File: config.mk
export PLATFORM = ihp-sg13g2
export DESIGN_NAME = axis_sc_fifo
export DESIGN_NICKNAME = d
export VERILOG_FILES = /design/src/rtl/axis_sc_fifo.sv
export SDC_FILE = /design/constraint.sdc
export NUM_CORES = 1
export LEC_CHECK = 0
export ABC_AREA = 1
export BUFFER_PORTS_ARGS = -buffer_cell sg13g2_buf_2
export CORE_MARGIN = 17
export CORE_UTILIZATION = 45
export CTS_CLUSTER_DIAMETER = 200
export DETAILED_ROUTE_END_ITERATION = 10
export GPL_TIMING_DRIVEN = 1
export PLACE_DENSITY_LB_ADDON = 0.05
export SYNTH_ARGS = -nofsm -noshare
export SYNTH_HDL_FRONTEND = slang
export SYNTH_SLANG_ARGS = --single-unit
export TNS_END_PERCENT = 1
File: constraint.sdc
create_clock -name clk -period 1.8 [get_ports clk]
set_input_delay 0 -clock clk [delete_from_list [all_inputs] [get_ports clk]]
set_output_delay 0 -clock clk [all_outputs]
set_load 0.01 [all_outputs]
File: src/rtl/axis_sc_fifo.sv
// Single-clock AXI-Stream FIFO with registered FWFT output, write-to-output bypass
// and registered fill-level flags for flow control.
module axis_sc_fifo #(
    parameter int unsigned WIDTH        = 32,
    parameter int unsigned DEEP         = 32,
    parameter int unsigned DEEP_BITS    = $clog2(DEEP),
    parameter int unsigned ALMOST_FULL  = DEEP - 4,
    parameter int unsigned ALMOST_EMPTY = 4,
    parameter int unsigned ULTRA_SCALE  = 0
) (
    input  logic                 clk,
    input  logic                 rst_n,
    input  logic [WIDTH-1:0]     s_rx_tdata,
    input  logic                 s_rx_tvalid,
    output logic                 s_rx_tready,
    output logic [WIDTH-1:0]     m_tx_tdata,
    output logic                 m_tx_tvalid,
    input  logic                 m_tx_tready,
    output logic [DEEP_BITS:0]   fifo_used,
    output logic                 almost_full,
    output logic                 almost_empty
);

    localparam int unsigned PW = DEEP_BITS + 1;

    logic [PW-1:0]    wr_ptr_q, wr_ptr_d;
    logic [PW-1:0]    rd_ptr_q, rd_ptr_d;
    logic [PW-1:0]    used_q, used_d;
    logic             out_valid_q, out_valid_d;
    logic [WIDTH-1:0] out_data_q, out_data_d;
    logic             s_ready_q, s_ready_d;
    logic             afull_q, afull_d;
    logic             aempty_q, aempty_d;

    logic             push, pop, ram_empty, out_free, ram_we;
    logic [PW-1:0]    ram_count;
    logic [WIDTH-1:0] ram_rdata;

    // RAM only ever holds DEEP-1 beats: the output register is always filled first.
    if (ULTRA_SCALE != 0) begin : g_uram
        (* ram_style = "ultra" *) logic [WIDTH-1:0] mem [DEEP];
        always_ff @(posedge clk) begin
            if (ram_we) mem[wr_ptr_q[DEEP_BITS-1:0]] <= s_rx_tdata;
        end
        assign ram_rdata = mem[rd_ptr_q[DEEP_BITS-1:0]];
    end else begin : g_lutram
        (* ram_style = "distributed" *) logic [WIDTH-1:0] mem [DEEP];
        always_ff @(posedge clk) begin
            if (ram_we) mem[wr_ptr_q[DEEP_BITS-1:0]] <= s_rx_tdata;
        end
        assign ram_rdata = mem[rd_ptr_q[DEEP_BITS-1:0]];
    end

    always_comb begin
        wr_ptr_d    = wr_ptr_q;
        rd_ptr_d    = rd_ptr_q;
        out_valid_d = out_valid_q;
        out_data_d  = out_data_q;
        ram_we      = 1'b0;

        push      = s_rx_tvalid & s_ready_q;
        pop       = out_valid_q & m_tx_tready;
        ram_count = wr_ptr_q - rd_ptr_q;
        ram_empty = (ram_count == '0);
        out_free  = ~out_valid_q | pop;

        // Output register refill: RAM head first, else bypass the incoming beat.
        if (out_free && !ram_empty) begin
            out_valid_d = 1'b1;
            out_data_d  = ram_rdata;
            rd_ptr_d    = rd_ptr_q + PW'(1);
        end else if (out_free && push) begin
            out_valid_d = 1'b1;
            out_data_d  = s_rx_tdata;
        end else if (pop) begin
            out_valid_d = 1'b0;
        end

        if (push && !(out_free && ram_empty)) begin
            ram_we   = 1'b1;
            wr_ptr_d = wr_ptr_q + PW'(1);
        end

        used_d    = used_q + PW'(push) - PW'(pop);
        s_ready_d = (used_d < PW'(DEEP));
        afull_d   = (used_d >= PW'(ALMOST_FULL));
        aempty_d  = (used_d <= PW'(ALMOST_EMPTY));
    end

    always_ff @(posedge clk or negedge rst_n) begin
        if (!rst_n) begin
            wr_ptr_q    <= '0;
            rd_ptr_q    <= '0;
            used_q      <= '0;
            out_valid_q <= 1'b0;
            s_ready_q   <= 1'b0;
            afull_q     <= 1'b0;
            aempty_q    <= 1'b1;
        end else begin
            wr_ptr_q    <= wr_ptr_d;
            rd_ptr_q    <= rd_ptr_d;
            used_q      <= used_d;
            out_valid_q <= out_valid_d;
            s_ready_q   <= s_ready_d;
            afull_q     <= afull_d;
            aempty_q    <= aempty_d;
        end
    end

    // Data path register carries no reset; its content is qualified by out_valid_q.
    always_ff @(posedge clk) begin
        out_data_q <= out_data_d;
    end

    assign s_rx_tready  = s_ready_q;
    assign m_tx_tdata   = out_data_q;
    assign m_tx_tvalid  = out_valid_q;
    assign fifo_used    = used_q;
    assign almost_full  = afull_q;
    assign almost_empty = aempty_q;

endmodule
File: ihp-sg13g2_excerpts/config.mk
# Some lines of ihp-sg13g2/config.mk
# A value set with ?= is a default, which the design's own settings replace.
export DONT_USE_CELLS += \
sg13g2_lgcp_1 \
sg13g2_sighold \
sg13g2_slgcp_1 \
sg13g2_dfrbp_2
export IO_PLACER_V ?= Metal2
export IO_PLACER_H ?= Metal3
export CORE_MARGIN ?= 17.5
export PLACE_DENSITY ?= 0.65
export MIN_ROUTING_LAYER    ?= Metal2
export MAX_ROUTING_LAYER    ?= Metal5
File: ihp-sg13g2_excerpts/tech.lef
# Some lines of ihp-sg13g2/lef/sg13g2_tech.lef
LAYER Metal2
  TYPE ROUTING ;
  DIRECTION VERTICAL ;
  PITCH 0.48 ;
  WIDTH 0.20 ;
END Metal2
LAYER Metal3
  TYPE ROUTING ;
  DIRECTION HORIZONTAL ;
  PITCH 0.42 ;
  WIDTH 0.20 ;
END Metal3
LAYER Metal4
  TYPE ROUTING ;
  DIRECTION VERTICAL ;
  PITCH 0.48 ;
  WIDTH 0.20 ;
END Metal4
LAYER Metal5
  TYPE ROUTING ;
  DIRECTION HORIZONTAL ;
  PITCH 0.42 ;
  WIDTH 0.20 ;
END Metal5
# Some lines of ihp-sg13g2/lef/sg13g2_stdcell.lef
SITE CoreSite
  CLASS CORE ;
  SIZE 0.48 BY 3.78 ;
END CoreSite
File: ihp-sg13g2_excerpts/setRC.tcl
# Some lines of ihp-sg13g2/setRC.tcl
# Resistance in kohm and capacitance in pF, per um of wire. Final timing uses extracted values instead.
set_layer_rc -layer Metal2 -resistance 2.53519E-03 -capacitance 1.69121E-04
set_layer_rc -layer Metal3 -resistance 1.54329E-03 -capacitance 1.82832E-04
set_layer_rc -layer Metal4 -resistance 6.31424E-04 -capacitance 1.66454E-04
set_layer_rc -layer Metal5 -resistance 6.84051E-04 -capacitance 8.57431E-05
set_wire_rc -signal -resistance 2.07259E-03 -capacitance 1.73072E-04
set_wire_rc -clock -resistance 2.48603E-03 -capacitance 1.44812E-04
File: ihp-sg13g2_excerpts/cells.lib
/* An excerpt, not the whole library; the values are those that the flow read. It holds, for a
   selection of cell families, the type with the most instances after synthesis (run 1). Some cells
   of the worst setup path after synthesis (run 1) are included. Delay tables are given for some
   arcs of that path. The other tables are samples, cut to their first index points. Other cells,
   attributes and tables are omitted. */
/* ihp-sg13g2/lib/sg13g2_stdcell_typ_1p20V_25C.lib */
library (sg13g2_stdcell_typ_1p20V_25C) {
  delay_model : table_lookup;
  capacitive_load_unit (1,pf);
  leakage_power_unit : "1pW";
  time_unit : "1ns";
  voltage_unit : "1V";
  nom_temperature : 25;
  nom_voltage : 1.2;
  operating_conditions (sg13g2_stdcell_typ_1p20V_25C) {
    process : 1;
    temperature : 25;
    voltage : 1.2;
  }
  lu_table_template (TIMING_DELAY_7x7ds1) {
    variable_1 : input_net_transition;
    variable_2 : total_output_net_capacitance;
  }
  power_lut_template (passive_POWER_7x1ds1) {
    variable_1 : input_transition_time;
  }
  cell (sg13g2_a21oi_1) {
    area : 9.072;
    cell_leakage_power : 114.477;
    pin (Y) {
      direction : "output";
      function : "!((A1*A2)+B1)";
      max_capacitance : 0.3;
    }
    pin (A1) {
      direction : "input";
      capacitance : 0.00301392;
      rise_capacitance : 0.00298592;
      fall_capacitance : 0.00304192;
    }
    pin (A2) {
      direction : "input";
      capacitance : 0.00304949;
      rise_capacitance : 0.00309582;
      fall_capacitance : 0.00300316;
    }
    pin (B1) {
      direction : "input";
      capacitance : 0.00287829;
      rise_capacitance : 0.0029488;
      fall_capacitance : 0.00280779;
    }
  }
  cell (sg13g2_dfrbpq_1) {
    area : 48.9888;
    cell_leakage_power : 510.516;
    pin (Q) {
      direction : "output";
      function : "IQ";
      max_capacitance : 0.3;
    }
    pin (CLK) {
      direction : "input";
      capacitance : 0.00276968;
      rise_capacitance : 0.00296935;
      fall_capacitance : 0.00253673;
      internal_power () {
        rise_power (passive_POWER_7x1ds1) {
          index_1 ("0.0186, 0.0966");
          values ( \
            "0.0110468, 0.0106605" \
          );
        }
      }
    }
    pin (D) {
      direction : "input";
      capacitance : 0.00141962;
      rise_capacitance : 0.00140953;
      fall_capacitance : 0.00142972;
    }
    pin (RESET_B) {
      direction : "input";
      capacitance : 0.00508666;
      rise_capacitance : 0.00509659;
      fall_capacitance : 0.00507838;
    }
    ff (IQ,IQN) {
      clear : "RESET_B'";
      clocked_on : "CLK";
      next_state : "D";
    }
  }
  cell (sg13g2_nand2_1) {
    area : 7.2576;
    cell_leakage_power : 81.2456;
    pin (Y) {
      direction : "output";
      function : "!(A*B)";
      max_capacitance : 0.3;
    }
    pin (A) {
      direction : "input";
      capacitance : 0.00288593;
      rise_capacitance : 0.00292764;
      fall_capacitance : 0.00284422;
    }
    pin (B) {
      direction : "input";
      capacitance : 0.00297812;
      rise_capacitance : 0.00309603;
      fall_capacitance : 0.0028602;
    }
  }
  cell (sg13g2_nand3_1) {
    area : 9.072;
    pin (Y) {
      direction : "output";
      function : "!(A*B*C)";
      max_capacitance : 0.3;
      timing () {
        related_pin : "A";
        timing_sense : negative_unate;
        timing_type : combinational;
        cell_fall (TIMING_DELAY_7x7ds1) {
          index_1 ("0.0186, 0.0966, 0.174, 0.3294, 0.6408, 1.263, 2.5074");
          index_2 ("0.001, 0.0234, 0.039, 0.0648, 0.108, 0.18, 0.3");
          values ( \
            "0.0439296, 0.180243, 0.273306, 0.426913, 0.684112, 1.11264, 1.82685", \
            "0.0694206, 0.217081, 0.310674, 0.464647, 0.722055, 1.15111, 1.86538", \
            "0.0856332, 0.252329, 0.347774, 0.502035, 0.759518, 1.18809, 1.90242", \
            "0.108146, 0.311207, 0.416124, 0.575859, 0.834069, 1.2623, 1.97746", \
            "0.140848, 0.401689, 0.527262, 0.708536, 0.98259, 1.41476, 2.12781", \
            "0.187646, 0.531913, 0.692326, 0.915855, 1.23504, 1.70455, 2.43509", \
            "0.254861, 0.712685, 0.926169, 1.21319, 1.61689, 2.17871, 2.99382" \
          );
        }
      }
    }
    pin (A) {
      direction : "input";
      capacitance : 0.00287977;
      rise_capacitance : 0.00291574;
      fall_capacitance : 0.0028438;
    }
    pin (B) {
      direction : "input";
      capacitance : 0.00300949;
      rise_capacitance : 0.00311491;
      fall_capacitance : 0.00290407;
    }
    pin (C) {
      direction : "input";
      capacitance : 0.00297917;
      rise_capacitance : 0.00310025;
      fall_capacitance : 0.00285809;
    }
  }
  cell (sg13g2_nor2_2) {
    area : 10.8864;
    pin (Y) {
      direction : "output";
      function : "!(A+B)";
      max_capacitance : 0.3;
      timing () {
        related_pin : "B";
        timing_sense : negative_unate;
        timing_type : combinational;
        cell_fall (TIMING_DELAY_7x7ds1) {
          index_1 ("0.0186, 0.0966, 0.174, 0.3294, 0.6408, 1.263, 2.5074");
          index_2 ("0.001, 0.0234, 0.039, 0.0648, 0.108, 0.18, 0.3");
          values ( \
            "0.0197571, 0.0476104, 0.0650549, 0.0937577, 0.141823, 0.221673, 0.354802", \
            "0.0386333, 0.0870498, 0.10944, 0.141944, 0.191559, 0.271936, 0.405015", \
            "0.0485818, 0.112864, 0.141504, 0.180362, 0.23623, 0.320312, 0.454285", \
            "0.060578, 0.150354, 0.188545, 0.239802, 0.308881, 0.40617, 0.549165", \
            "0.0757694, 0.202549, 0.257308, 0.327136, 0.420615, 0.5438, 0.714947", \
            "0.0931214, 0.270547, 0.349765, 0.451501, 0.580804, 0.751288, 0.973879", \
            "0.108972, 0.352664, 0.46555, 0.612956, 0.803258, 1.04346, 1.35258" \
          );
        }
      }
    }
    pin (A) {
      direction : "input";
      capacitance : 0.00580332;
      rise_capacitance : 0.0057576;
      fall_capacitance : 0.00584904;
    }
    pin (B) {
      direction : "input";
      capacitance : 0.00560432;
      rise_capacitance : 0.00575112;
      fall_capacitance : 0.00545751;
    }
  }
  cell (sg13g2_o21ai_1) {
    area : 9.072;
    cell_leakage_power : 126.64;
    pin (Y) {
      direction : "output";
      function : "!((A1+A2)*B1)";
      max_capacitance : 0.3;
    }
    pin (A1) {
      direction : "input";
      capacitance : 0.00337155;
      rise_capacitance : 0.00346418;
      fall_capacitance : 0.00327892;
    }
    pin (A2) {
      direction : "input";
      capacitance : 0.0033406;
      rise_capacitance : 0.00352754;
      fall_capacitance : 0.00315366;
    }
    pin (B1) {
      direction : "input";
      capacitance : 0.00320963;
      rise_capacitance : 0.00329962;
      fall_capacitance : 0.00311964;
    }
  }
}
Word-level counts from Yosys, hierarchy flattened

Memory sizes are Yosys's and may differ from the RTL's.
Cells that the tools add are included.

Memories kept: 1
Bits of input ports: 36
Bits in writable memories: 1,024
Logic and storage cells: 38
Register bits: 54

Memories:

| memory       | depth | width | rd ports | clocked after Yosys merged registers in | wr ports | RTL line | source |
|---|---|---|---|---|---|---|---|
| g_lutram.mem | 32    | 32    | 1        | 0                                       | 1        | 47       | `(* ram_style = "distributed" *) logic [WIDTH-1:0] mem [DEEP];` |

Bitwise operators: 4
Add/subtract/negate cells: 5
Reductions and logical operators: 9
Mux-type cells: 8
$lt $le $gt $ge: 3

Operators by type and width:

| cell                | count |
|---|---|
| $mux 32             | 2 |
| $add 6x1->6 const B | 2 |
| $add 6x1->6         | 1 |
| $ge 6x5->1 const B  | 1 |
| $le 6x3->1 const B  | 1 |
| $logic_not 6->1     | 1 |
| $lt 6x6->1 const B  | 1 |
| $mux 1              | 6 |
| $sub 6x1->6         | 1 |
| $sub 6x6->6         | 1 |
| $logic_and 1x1->1   | 4 |
| $reduce_bool 3->1   | 1 |
| $and 1x1->1         | 2 |
| $logic_not 1->1     | 2 |
| $reduce_bool 2->1   | 1 |
| $not 1->1           | 1 |
| $or 1x1->1          | 1 |

Longest topological paths before layout

Gate-level depths: netlist (run 1).

Depth after elaboration: 8
Depth in mapped cells: 15
Gate-level depth less buffers: 13

Worst setup path before layout (run 1)

No wires, ideal clock.

Path kind: reg2reg
From: register rd_ptr_q[0]
To: memory g_lutram.mem[5][10]
Slack: 0.426 ns
Data required time: 1.672 ns
Library setup time: 0.128 ns
Stages on the path, launching flop included: 16
Arrival: 1.245 ns
Cell sequence: dfrbpq_1 -> buf_16 -> inv_4 -> buf_16 -> nor2_2 -> nor4_2 -> nand3_1 -> nand2_2 -> inv_2 -> buf_16 -> buf_16 -> nand3_1 -> buf_8 -> buf_16 -> nand2_2 -> o21ai_1

Word-level cells in the longest chain between the ends: 8

RTL lines:

| item                         | RTL line | source |
|---|---|---|
| from (decl)                  | 27       | `logic [PW-1:0] rd_ptr_q, rd_ptr_d;` |
| from (signal assigned)       | 101      | `rd_ptr_q <= rd_ptr_d;` |
| $sub 6x6->6                  | 63       | `ram_count = wr_ptr_q - rd_ptr_q;` |
| $logic_not 6->1              | 64       | `ram_empty = (ram_count == '0);` |
| $logic_and 1x1->1            | 79       | `if (push && !(out_free && ram_empty)) begin` |
| $logic_not 1->1              | 79       |  |
| $logic_and 1x1->1            | 79       |  |
| $mux 1                       | 79       |  |
| $mux 1                       | 49       | `if (ram_we) mem[wr_ptr_q[DEEP_BITS-1:0]] <= s_rx_tdata;` |
| $mux 1 (not written as such) | 49       |  |
| to (decl)                    | 47       |  |

No other way between the ends.

Worst setup path after layout (run 1)

From: register rd_ptr_q[2]
To: register out_data_q[7], in the netlist m_tx_tdata[7]

Word-level cells in the longest chain between the ends: 5

RTL lines:

| item                                                | RTL line | source |
|---|---|---|
| $sub 6x6->6                                         | 63       |  |
| $logic_not 6->1                                     | 64       |  |
| $logic_not 1->1                                     | 68       | `if (out_free && !ram_empty) begin` |
| $logic_and 1x1->1                                   | 68       |  |
| $mux 32 / $reduce_bool 2->1 (equally long branches) | -        |  |
| to (signal assigned)                                | 112      | `out_data_q <= out_data_d;` |
| to (decl)                                           | 30       | `logic [WIDTH-1:0] out_data_q, out_data_d;` |

Parallel ways exist; a longest one is shown, timed or not.
A chain may end at the register's enable or synchronous reset.

Cells and area after synthesis (run 1), for the excerpt's cell types

Cells by type:

| cell type                     | count | total area (um2) |
|---|---|---|
| dfrbpq_1                      | 1,078 | 52,809.9 |
| o21ai_1                       | 1,027 | 9,316.9 |
| nand2_1                       | 907   | 6,582.6 |
| nand3_1                       | 647   | 5,869.6 |
| a21oi_1                       | 360   | 3,265.9 |
| nor2_2                        | 1     | 10.9 |
| types not in the excerpt (23) | 1,769 | 20,542.4 |
| total                         | 5,789 | 98,398.3 |

Worst setup path after synthesis (run 1), arc by arc

No wires, ideal clock.

Path kind: reg2reg
Launch clock arrival: 0.0000 ns

Arcs:

| cell type | pins     | edges        | input slew (ns) | load (pF) | arc delay (ns) | output arrival (ns) |
|---|---|---|---|---|---|---|
| dfrbpq_1  | CLK -> Q | rise -> fall | 0.0000          | 0.0168    | 0.1839         | 0.1839 |
| buf_16    | A -> X   | fall -> fall | 0.0597          | 0.0296    | 0.0878         | 0.2717 |
| inv_4     | A -> Y   | fall -> rise | 0.0229          | 0.0173    | 0.0297         | 0.3014 |
| buf_16    | A -> X   | rise -> rise | 0.0260          | 0.0236    | 0.0640         | 0.3654 |
| nor2_2    | B -> Y   | rise -> fall | 0.0202          | 0.0058    | 0.0262         | 0.3916 |
| nor4_2    | A -> Y   | fall -> rise | 0.0217          | 0.0088    | 0.1588         | 0.5504 |
| nand3_1   | A -> Y   | rise -> fall | 0.1374          | 0.0055    | 0.1096         | 0.6601 |
| nand2_2   | A -> Y   | fall -> rise | 0.0884          | 0.0169    | 0.0675         | 0.7275 |
| inv_2     | A -> Y   | rise -> fall | 0.0561          | 0.0168    | 0.0489         | 0.7764 |
| buf_16    | A -> X   | fall -> fall | 0.0376          | 0.0563    | 0.0820         | 0.8584 |
| buf_16    | A -> X   | fall -> fall | 0.0270          | 0.0296    | 0.0722         | 0.9307 |
| nand3_1   | A -> Y   | fall -> rise | 0.0218          | 0.0087    | 0.0488         | 0.9795 |
| buf_8     | A -> X   | rise -> rise | 0.0668          | 0.0898    | 0.1143         | 1.0938 |
| buf_16    | A -> X   | rise -> rise | 0.0588          | 0.0568    | 0.0865         | 1.1804 |
| nand2_2   | A -> Y   | rise -> fall | 0.0297          | 0.0031    | 0.0355         | 1.2159 |
| o21ai_1   | B1 -> Y  | fall -> rise | 0.0249          | 0.0014    | 0.0296         | 1.2455 |

Arrival: 1.2455 ns
Data required time: 1.6717 ns
Slack: 0.4262 ns

==> flow_summary.ini, run 1 <==
[critical_path]
cp-end-kind = flip-flop
r2r_slack_ns = 0.02
r2r-start = rd_ptr_q[2]
worst_path_most_repeated_cell = nand3_1
r2r_cells = 11
startpoint = rd_ptr_q[2]
cp.required_ns = 2.09
timing.critical_path.fanout_max = 8
crit_type = flip-flop to flip-flop
cp.arrival_ns = 2.07
cp-start-kind = flip-flop
crit_path_cell_trace = buf_8 > buf_4 > buf_4 > buf_1 > a21oi_1 > nand3_1 > nand3_1 > nand3_1 > nand3_1 > buf_4 > a21oi_1
max_stage_delay_ns = 0.25
worstReg2RegEnd = m_tx_tdata[7]
critical_path.slowest_cell = buf_1

[yosys]
synthSimpleGateAreaFrac_pct = 22.9
avgSynthCellArea_um2 = 17.0
yosys.cell_types.count = 29
netlist_area_mm2 = 0.0984
synth_compound_area_share_pct = 12.9
synth_warnings = 1
yosysSeqAreaShare_pct = 53.7
synthXorXnorAreaFrac_pct = 0.251
synth_comb_area_leader = simple AND/OR/NAND/NOR gates
yosys_register_bits = 1078
muxShareOfSynthArea_pct = 0.516
synthCells = 5789

[global_route]
grt_overflow = 0
use_metal2_pct = 27.3
grt.total_usage_pct = 12.0
antenna_found_initial = 0
grt_pass1_vias = 44400
use_metal3_pct = 21.2
busiest_layer = Metal2
gr-usage-metal4_pct = 0.0360
grt_max_degree = 17
grt_pass1_wl_mm = 346

[timing]
worst_slack_ns = 0.0219
finalSetupViolCount = 0
hold_viol_final = 0
max_freq_ghz = 0.562
drv_fanout = 1
rsz0062_at_grt = true
holdWs_ns = 0.148
tns_ns = 0
maxSlewHeadroom_pct = 84.6
final_max_slew_viol_count = 0
finalClockSkew_ns = 0.0135
timing.final.crit_share_pct = 98.8
period_needed_ns = 1.78
max_slew.worst_pin.slew_ns = 0.386

[floorplan]
die-height_um = 502
coreArea_mm2 = 0.217
die_x_um = 502
design.portCount = 78
row_count = 123
tap_cells = 0
die_area_mm2 = 0.252
start_util_pct = 45.3

[routing]
drc = 0
drt_iter0_drc = 2123
wirelength_mm = 239
drt_pass1_iterations = 5
dr_wl_metal3_mm = 114
via_count = 43600
wl_metal2_mm = 119
via_per_inst = 5.76
ant_nets = 0
wl_per_cell_um = 31.5
wl_metal4_mm = 5.56

[place]
gp_congestion = 0.496
place.port_buffers = 77
pre_cts_ws_ns = -0.292
dp_hpwl_mm = 182

[clock_network]
clk_latency_ns = 0.43
cts_inserted_buffers = 184
clkSlewWorstSetupHoldPaths_ns = 0.03
root_buffer = buf_16
cts.path.max_buffers = 4
cts.sinks = 1078
cts_tree = done
cts_max_level = 5

[status]
failed_checks = max-fanout violations
outcome = finished, violations left

[final_layout]
drive_above_1_share_pct = 15.6
antenna_cells = 0
syn2layout_area_growth_pct = 19.0
nets = 7599

[power_and_ir_drop]
powerDensity_mw_per_mm2 = 847
finalPower_mw = 99.1
p_leak_nw = 6930
ir_drop_uv = 49000

[worst_hold_path]
hold_path_class = input port to flip-flop
hold_path.startpoint = s_rx_tdata[29]
min_path_cells = 3
whs_endpoint = g_lutram.mem[15][29]

[flow_run]
max_cap_viol_count = 0
[cells in the mapped netlist]
| cell | number | share of area (%) |
|---|---|---|
| tiehi | 1 | 0.0074 |
| buf_1 | 221 | 1.6 |
| nor2_2 | 1 | 0.011 |
| buf_4 | 55 | 0.81 |
| nor2_1 | 107 | 0.79 |
| a21oi_1 | 360 | 3.3 |
| o21ai_1 | 1027 | 9.5 |
| nor3_2 | 2 | 0.033 |
| nor2b_1 | 26 | 0.24 |
| nor3_1 | 26 | 0.24 |
| nand3_1 | 647 | 6.0 |
| inv_4 | 1 | 0.011 |
| nor4_2 | 1 | 0.022 |
| nor4_1 | 1 | 0.011 |
| xor2_1 | 7 | 0.10 |
| nand2b_1 | 405 | 3.7 |
| buf_16 | 53 | 2.4 |
| buf_2 | 72 | 0.66 |
| nand4_1 | 1 | 0.011 |
| inv_1 | 133 | 0.74 |
| xnor2_1 | 10 | 0.15 |
| dfrbpq_1 | 1078 | 54 |
| nand2_2 | 452 | 5.0 |
| a22oi_1 | 6 | 0.066 |
| inv_2 | 4 | 0.030 |
| buf_8 | 145 | 3.5 |
| mux2_1 | 28 | 0.52 |
| nand2_1 | 907 | 6.7 |
| nand3b_1 | 12 | 0.15 |
[sequential cells by signal, summed over array words and instances (netlist names)]
signal / count
g_lutram.mem: 1024
m_tx_tdata: 32
wr_ptr_q: 6
s_rx_tready: 1
almost_empty: 1
fifo_used: 6
rd_ptr_q: 6
m_tx_tvalid: 1
almost_full: 1
[cells in the final DEF (no fill, tap or decap)]
master / netlist / final
a21oi_1: 360 / 360
a22oi_1: 6 / 6
buf_1: 221 / 521
buf_16: 53 / 194
buf_2: 72 / 300
buf_4: 55 / 134
buf_8: 145 / 86
dfrbpq_1: 1078 / 1076
dfrbpq_2: 0 / 2
dlygate4sd3_1: 0 / 35
inv_1: 133 / 132
inv_2: 4 / 5
inv_4: 1 / 2
mux2_1: 28 / 28
nand2_1: 907 / 906
nand2_2: 452 / 453
nand2b_1: 405 / 405
nand3_1: 647 / 647
nand3b_1: 12 / 12
nand4_1: 1 / 1
nor2_1: 107 / 106
nor2_2: 1 / 2
nor2b_1: 26 / 25
nor2b_2: 0 / 1
nor3_1: 26 / 25
nor3_2: 2 / 3
nor4_1: 1 / 1
nor4_2: 1 / 1
o21ai_1: 1027 / 1027
tiehi: 1 / 1056
xnor2_1: 10 / 10
xor2_1: 7 / 7
[area by class of cell]
type / instances / area [um^2]
inverters: 138 / 769
fillers: 12200 / 100000
clock inverters: 1 / 7.26
flip-flops and latches: 1078 / 52800
repair buffers: 1079 / 11200
multi-input cells: 4026 / 36000
tie cells: 1056 / 7660
clock buffers: 191 / 8660
[repair_timing]
item	4_1_cts	5_1_grt
pin swaps	0	5
endpoints found under the hold margin	308	0
endpoints found under the setup margin	65	556
setup buffers	2	5
hold buffers	35	0
gates resized for setup	11	60
[how the worst max path moves through the flow]
stage / cells after the start / slack [ns] / to
finish: 11 / 0.02 / m_tx_tdata[7]
global route: 12 / -0.09 / m_tx_tdata[21]
CTS: 14 / 0.005 / g_lutram.mem[20][5]
detailed placement: 11 / -0.29 / m_tx_tdata[19]
global placement: 10 / -0.09 / g_lutram.mem[24][9]
floorplan: 15 / 0.43 / g_lutram.mem[5][10]
[metal layers]
layer | up-vias | part of all wire [%]
Metal5 | - | 0.039
Metal4 | 14 | 2.3
Metal3 | 737 | 48
Metal2 | 20300 | 50
Metal1 | 22600 | -
[critical path, delay by kind of cell (launching register included)]
| family | cells | cell delay [ns] |
|---|---|---|
| flip-flops | 1 | 0.24 |
| AND/OR/NAND/NOR | 4 | 0.46 |
| buffers and inverters | 5 | 0.80 |
| AO/OA/AOI/OAI | 2 | 0.13 |
[stage by stage]
step	cell area [um^2]	util [%]	std cells
after floorplan	106000	-	6844
final	117000	53.9	7569
after global routing	117000	53.9	7569
after detailed placement	108000	49.5	7335
after CTS	117000	53.8	7564
after global placement	107000	49.5	7333
[logic make-up (layout without fill, tap and decap cells)]
| logic type | Yosys count | after routing |
|---|---|---|
| and+or+nand+nor | 2588 | 2588 |
| AOI/OAI and AO/OA | 1393 | 1393 |
| DFF | 1078 | 1078 |
| buffers and inverters | 684 | 1409 |
| muxes | 28 | 28 |
| xor gates and xnor gates | 17 | 17 |
| other | 1 | 1056 |
[power breakdown]
group / switching (mW) / internal [mW]
logic: 15.4 / 10.8
clock network: 7.74 / 15.4
registers: 3.74 / 46.0
total: 26.9 / 72.3
Note: power is estimated with default switching activity, not from simulation.
==> run 2: changes to the inputs <==
- CAP_MARGIN: default -> 5
- GPL_TIMING_DRIVEN: 1 -> 0
- SETUP_SLACK_MARGIN: default -> 0.4
==> run 2 against run 1 <==
The flow finishes with violations (max-fanout violations, negative setup slack). First-iteration DRC count grew to 2.8 times the previous value. Register-to-register slack worse by 0.11 ns. Power is 19% higher. Worst setup slack got worse by 0.11 ns. Cell count up 2.3%. Sequential power about the same. Die area unchanged. Clock skew rose by 0.0070 ns. Largest power group unchanged.
==> flow_summary.ini, run 2 (synthesis gave the netlist of run 1 again) <==
[timing]
hold_viol_final = 0
rsz0062_at_grt = true
max_slew.worst_pin.slew_ns = 0.527
period_needed_ns = 1.89
timing.final.crit_share_pct = 105
drv_fanout = 3
tns_ns = -3.30
finalSetupViolCount = 203
maxSlewHeadroom_pct = 79.0
worst_slack_ns = -0.0901
final_max_slew_viol_count = 0
holdWs_ns = 0.0797
max_freq_ghz = 0.529
finalClockSkew_ns = 0.0205

[routing]
drt_pass1_iterations = 6
drt_iter0_drc = 5902
wl_metal2_mm = 165
drc = 0
wirelength_mm = 408
routed.top_layer = Metal5
wl_per_cell_um = 52.7
dr_wl_metal3_mm = 176
ant_nets = 0
via_per_inst = 6.73
wl_metal4_mm = 59.1
via_count = 52100

[power_and_ir_drop]
powerDensity_mw_per_mm2 = 880
p_int_mw = 78.3
p_clk_share_pct = 20.1
ir_drop_uv = 41000
finalPower_mw = 118
swShare_pct = 33.4
p_leak_nw = 6370
switching_power_mw = 39.2
combinationalPowerShare_pct = 37.5
seqPwrFrac_pct = 42.4

[global_route]
grt_pass1_wl_mm = 521
grt_max_degree = 17
grt.total_usage_pct = 20.3
grt_overflow = 0
antenna_found_initial = 5
grt_pass1_vias = 47900

[final_layout]
largest_reg_flops = 1024
design_area_mm2 = 0.134
multi_input_area_mm2 = 0.0364
drive_above_1_share_pct = 22.1
nets = 7764
fillCellCount = 11000
register_area_mm2 = 0.0528
syn2layout_area_growth_pct = 35.7
utilization_pct = 61.5
final_common_cell = dfrbpq_1
layout_common_cells = 1077 x dfrbpq_1, 1056 x tiehi, 1027 x o21ai_1, 791 x nand2_1, 647 x nand3_1

[critical_path]
r2r_cells = 8
cp.required_ns = 2.10
crit_type = flip-flop to flip-flop
max_stage_delay_ns = 0.32
path_depth = 8
cp-start-kind = flip-flop
crit_path_cell_trace = buf_8 > buf_2 > inv_1 > buf_1 > buf_1 > nand3_1 > nand3_1 > a21oi_1
critical_path.slowest_cell = nand3_1
timing.critical_path.fanout_max = 8
cp_num_buf_inv = 5
cp-end-kind = flip-flop
cpLargestDelayFamily = buffers and inverters
cp.arrival_ns = 2.19

[floorplan]
start_util_pct = 45.3
row_count = 123
die_x_um = 502
die-height_um = 502
die_area_mm2 = 0.252
design.portCount = 78
coreArea_mm2 = 0.217
tap_cells = 0

[worst_hold_path]
min_path_cells = 5
hold_path_class = input port to flip-flop

[status]
outcome = finished, violations left
failed_checks = max-fanout violations, negative setup slack

[clock_network]
clk_latency_ns = 0.44
cts_inserted_buffers = 184
cts.sinks = 1078
cts_hold_buf = 35
cts_max_level = 5
root_buffer = buf_16
cts.path.max_buffers = 4
cts_tree = done
clkSlewWorstSetupHoldPaths_ns = 0.03

[place]
gp_congestion = 0.518
dp_hpwl_mm = 323
place_area_mm2 = 0.111
place.port_buffers = 77

[flow_run]
max_cap_viol_count = 0
==> run 2: cell count changes in the layout (fill, tap and decap cells not counted), sizes merged <==
| cell | delta |
|---|---|
| buf | +165 |
| antennanp | +7 |
==> run 2: timing repair <==
| action | CTS | global route |
|---|---|---|
| gates cloned | 0 | 0 |
| setup buffers | 68 | 0 |
| hold endpoints to repair | 167 | 1 |
| endpoints found under the setup margin | 1071 | 1068 |
| resized for setup | 1330 | 440 |
| pin swaps | 93 | 14 |
==> run 2: per-layer routing <==
metal   vias to the layer above  global-route usage, %
Metal1                    23000                      -
Metal2                    25000                   42.5
Metal3                     3689                   32.6
Metal4                      415                   6.44
Metal5                        -                  0.971
==> run 2: area by class of cell <==
cell class	instances	area share, %
Antenna cell	7	0.0285
Buffer	546	8.86
Clock buffer	191	6.49
Clock inverter	1	0.00544
Inverter	138	0.602
Multi-Input combinational cell	4026	27.3
Sequential cell	1078	39.6
Tie cell	1056	5.74
Timing Repair Buffer	698	11.4
==> run 2: power groups by stage <==
stage               combinational, mW  clock [mW]  sequential [mW]
floorplan                        16.9           0             48.8
global placement                 31.8           0             49.5
detailed placement               35.0           0             49.7
CTS                              41.8        23.3             49.5
global route                     45.6        24.2             50.3
finish                           44.1        23.7             49.8
==> run 2: per-stage QoR <==
step | setup slack (ns) | cells
after floorplan | 0.426 | 6844
after global placement | -0.787 | 6921
after detailed placement | -1.48 | 7439
after CTS | -0.0429 | 7734
after global routing | -0.187 | 7736
final | -0.0901 | 7741
==> run 2: tightest hold or removal path: cells and delay by family <==
family	cells	cell delay, ns
buffers and inverters	1	0.06
AND/OR/NAND/NOR	2	0.18
XOR/XNOR	2	0.22
==> run 2: worst paths after layout <==
check                      slack [ns]                start                   to
hold reg to reg                  0.28  g_lutram.mem[9][21]  g_lutram.mem[9][21]
setup / recovery                -0.09          rd_ptr_q[4]       m_tx_tdata[20]
hold / removal                   0.08          s_rx_tvalid         fifo_used[1]
min in group asynchronous        0.41                rst_n          m_tx_tvalid
max in group asynchronous        0.83                rst_n          wr_ptr_q[5]
setup reg to reg                -0.09          rd_ptr_q[4]       m_tx_tdata[20]
==> run 3: changes to the inputs <==
- PLACE_DENSITY: default -> 0.6
- PLACE_DENSITY_LB_ADDON: 0.05 -> default
==> run 3 against run 2 <==
The run still ends with max-fanout violations, negative setup slack unresolved. Critical path depth rose by 5. Clock power about the same. Clock skew is 0.0025 ns lower. Combinational power down 4%. Non-clock buffer count fell by 10. Clock-buffer cell count is the same. Cell count decreased by 0.21%. Register-to-register slack got worse by 0.06 ns. Power is 1.4% lower. Critical path type unchanged. Critical endpoint is now m_tx_tdata[17].
==> flow_summary.ini, run 3 (synthesis gave the netlist of run 1 again) <==
[final_layout]
fillCellCount = 11000
register_area_mm2 = 0.0528
syn2layout_area_growth_pct = 33.6
multi_input_area_mm2 = 0.0363
instances_no_fill = 7725
largest_reg_flops = 1024
nets = 7754
layout_common_cells = 1076 x dfrbpq_1, 1056 x tiehi, 1027 x o21ai_1, 818 x nand2_1, 647 x nand3_1
drive_above_1_share_pct = 21.7
final_common_cell = dfrbpq_1

[floorplan]
row_count = 123
die_x_um = 502
die-height_um = 502
start_util_pct = 45.3
tap_cells = 0
coreArea_mm2 = 0.217
die_area_mm2 = 0.252
design.portCount = 78

[critical_path]
cp-start-kind = flip-flop
crit_type = flip-flop to flip-flop
cp.required_ns = 2.10
cp-end-kind = flip-flop
cp.arrival_ns = 2.25
timing.critical_path.fanout_max = 8

[clock_network]
cts.sinks = 1078
cts.path.max_buffers = 4
cts_tree = done
clkSlewWorstSetupHoldPaths_ns = 0.03
clk_latency_ns = 0.44
cts_max_level = 5
root_buffer = buf_16
cts_inserted_buffers = 184

[routing]
via_count = 52600
wirelength_mm = 398
drt_iter0_drc = 5802
ant_nets = 0
drc = 0
wl_per_cell_um = 51.6
via_per_inst = 6.81
drt_pass1_iterations = 6

[status]
outcome = finished, violations left
failed_checks = max-fanout violations, negative setup slack

[power_and_ir_drop]
ir_drop_uv = 61600
switching_power_mw = 38.6
combinationalPowerShare_pct = 36.7
swShare_pct = 33.4
powerDensity_mw_per_mm2 = 881
p_leak_nw = 6470
p_int_mw = 77.2
seqPwrFrac_pct = 43.0
p_clk_share_pct = 20.4

[place]
gp_congestion = 0.526
dp_hpwl_mm = 313
place.port_buffers = 77
dp_cells = 7439
pre_cts_ws_ns = -1.47

[global_route]
grt.total_usage_pct = 19.8
grt_pass1_wl_mm = 512
grt_max_degree = 17
grt_pass1_vias = 47700
grt_overflow = 0
antenna_found_initial = 5

[timing]
final_max_slew_viol_count = 0
timing.final.crit_share_pct = 109
hold_viol_final = 0
max_freq_ghz = 0.512
finalClockSkew_ns = 0.0180
drv_fanout = 1
period_needed_ns = 1.95
max_slew.worst_pin.slew_ns = 0.542
maxSlewHeadroom_pct = 78.4
tns_ns = -5.45
worst_slack_ns = -0.153
rsz0062_at_grt = true
holdWs_ns = 0.133
finalSetupViolCount = 246

[flow_run]
max_cap_viol_count = 0

[worst_hold_path]
hold_path_class = input port to flip-flop
## run 3: cell count changes in the layout (fill, tap and decap cells not counted), moves of 2 or more
cell / previous run / this run
a21oi_2: 10 / 8
nand2_2: 568 / 541
buf_16: 486 / 427
a21oi_1: 350 / 352
buf_1: 292 / 287
inv_2: 4 / 8
buf_8: 325 / 346
buf_4: 117 / 127
antennanp: 7 / 1
nand2_1: 791 / 818
buf_2: 180 / 202
inv_4: 4 / 1
## run 3: power groups by stage
stage / Sequential (mW) / Combinational, mW / Clock, mW
after detailed placement: 49.7 / 34.6 / 0
final: 49.8 / 42.5 / 23.6
after floorplan: 48.8 / 16.9 / 0
after global routing: 50.3 / 44.1 / 24.1
after global placement: 49.5 / 31.4 / 0
after CTS: 49.5 / 40.0 / 23.3
## run 3: worst max-delay path: stages, from the launching register on
cell,delay [ns]
dfrbpq_2,0.21
buf_16,0.09
buf_4,0.09
nor2_2,0.04
buf_8,0.10
buf_4,0.10
buf_4,0.13
buf_8,0.13
a21oi_1,0.08
nand3_1,0.17
nand3_1,0.09
nand3_1,0.32
nand3_1,0.17
a21oi_1,0.09
## run 3: final timing paths
kind                                 startpoint              endpoint  slack [ns]  depth (start not counted)
min                                 s_rx_tvalid           wr_ptr_q[0]        0.13                          6
min reg2reg                g_lutram.mem[16][22]  g_lutram.mem[16][22]        0.28                          2
max                                 rd_ptr_q[0]        m_tx_tdata[17]       -0.15                         13
max reg2reg                         rd_ptr_q[0]        m_tx_tdata[17]       -0.15                         13
min in group asynchronous                 rst_n          fifo_used[4]        0.35                          3
max in group asynchronous                 rst_n           rd_ptr_q[4]        0.88                          5
## run 3: layout make-up
| cell class | instances | area share (%) |
|---|---|---|
| diodes | 1 | 0.00414 |
| clock buffers | 191 | 6.59 |
| multi-input cells | 4026 | 27.6 |
| plain buffers | 546 | 8.37 |
| inverters | 138 | 0.604 |
| flip-flops and latches | 1078 | 40.2 |
| clock inverters | 1 | 0.00552 |
| tie cells | 1056 | 5.83 |
| repair buffers | 688 | 10.8 |
## run 3: timing repair
item                                     CTS  global route
endpoints found under the hold margin    194             0
endpoints found under the setup margin  1069          1068
setup buffers                             45            12
hold buffers                              36             0
pin swaps                                 67            30
gates resized for setup                 1219           397
## run 3: per-stage QoR
stage	instance area, um^2	utilization (%)	total power [mW]
after floorplan	106000	-	65.7
after global placement	107000	49.2	80.9
after detailed placement	111000	50.9	84.3
after CTS	127000	58.6	113
after global routing	131000	60.6	118
final	131000	60.6	116
## run 3: routing by layer
layer   GRT usage [%]  up-vias  wire, um
Metal1              -    23000         -
Metal2           42.4    25400    161000
Metal3           32.2     3824    174000
Metal4           5.41      381     56500
Metal5          0.622        -      7110
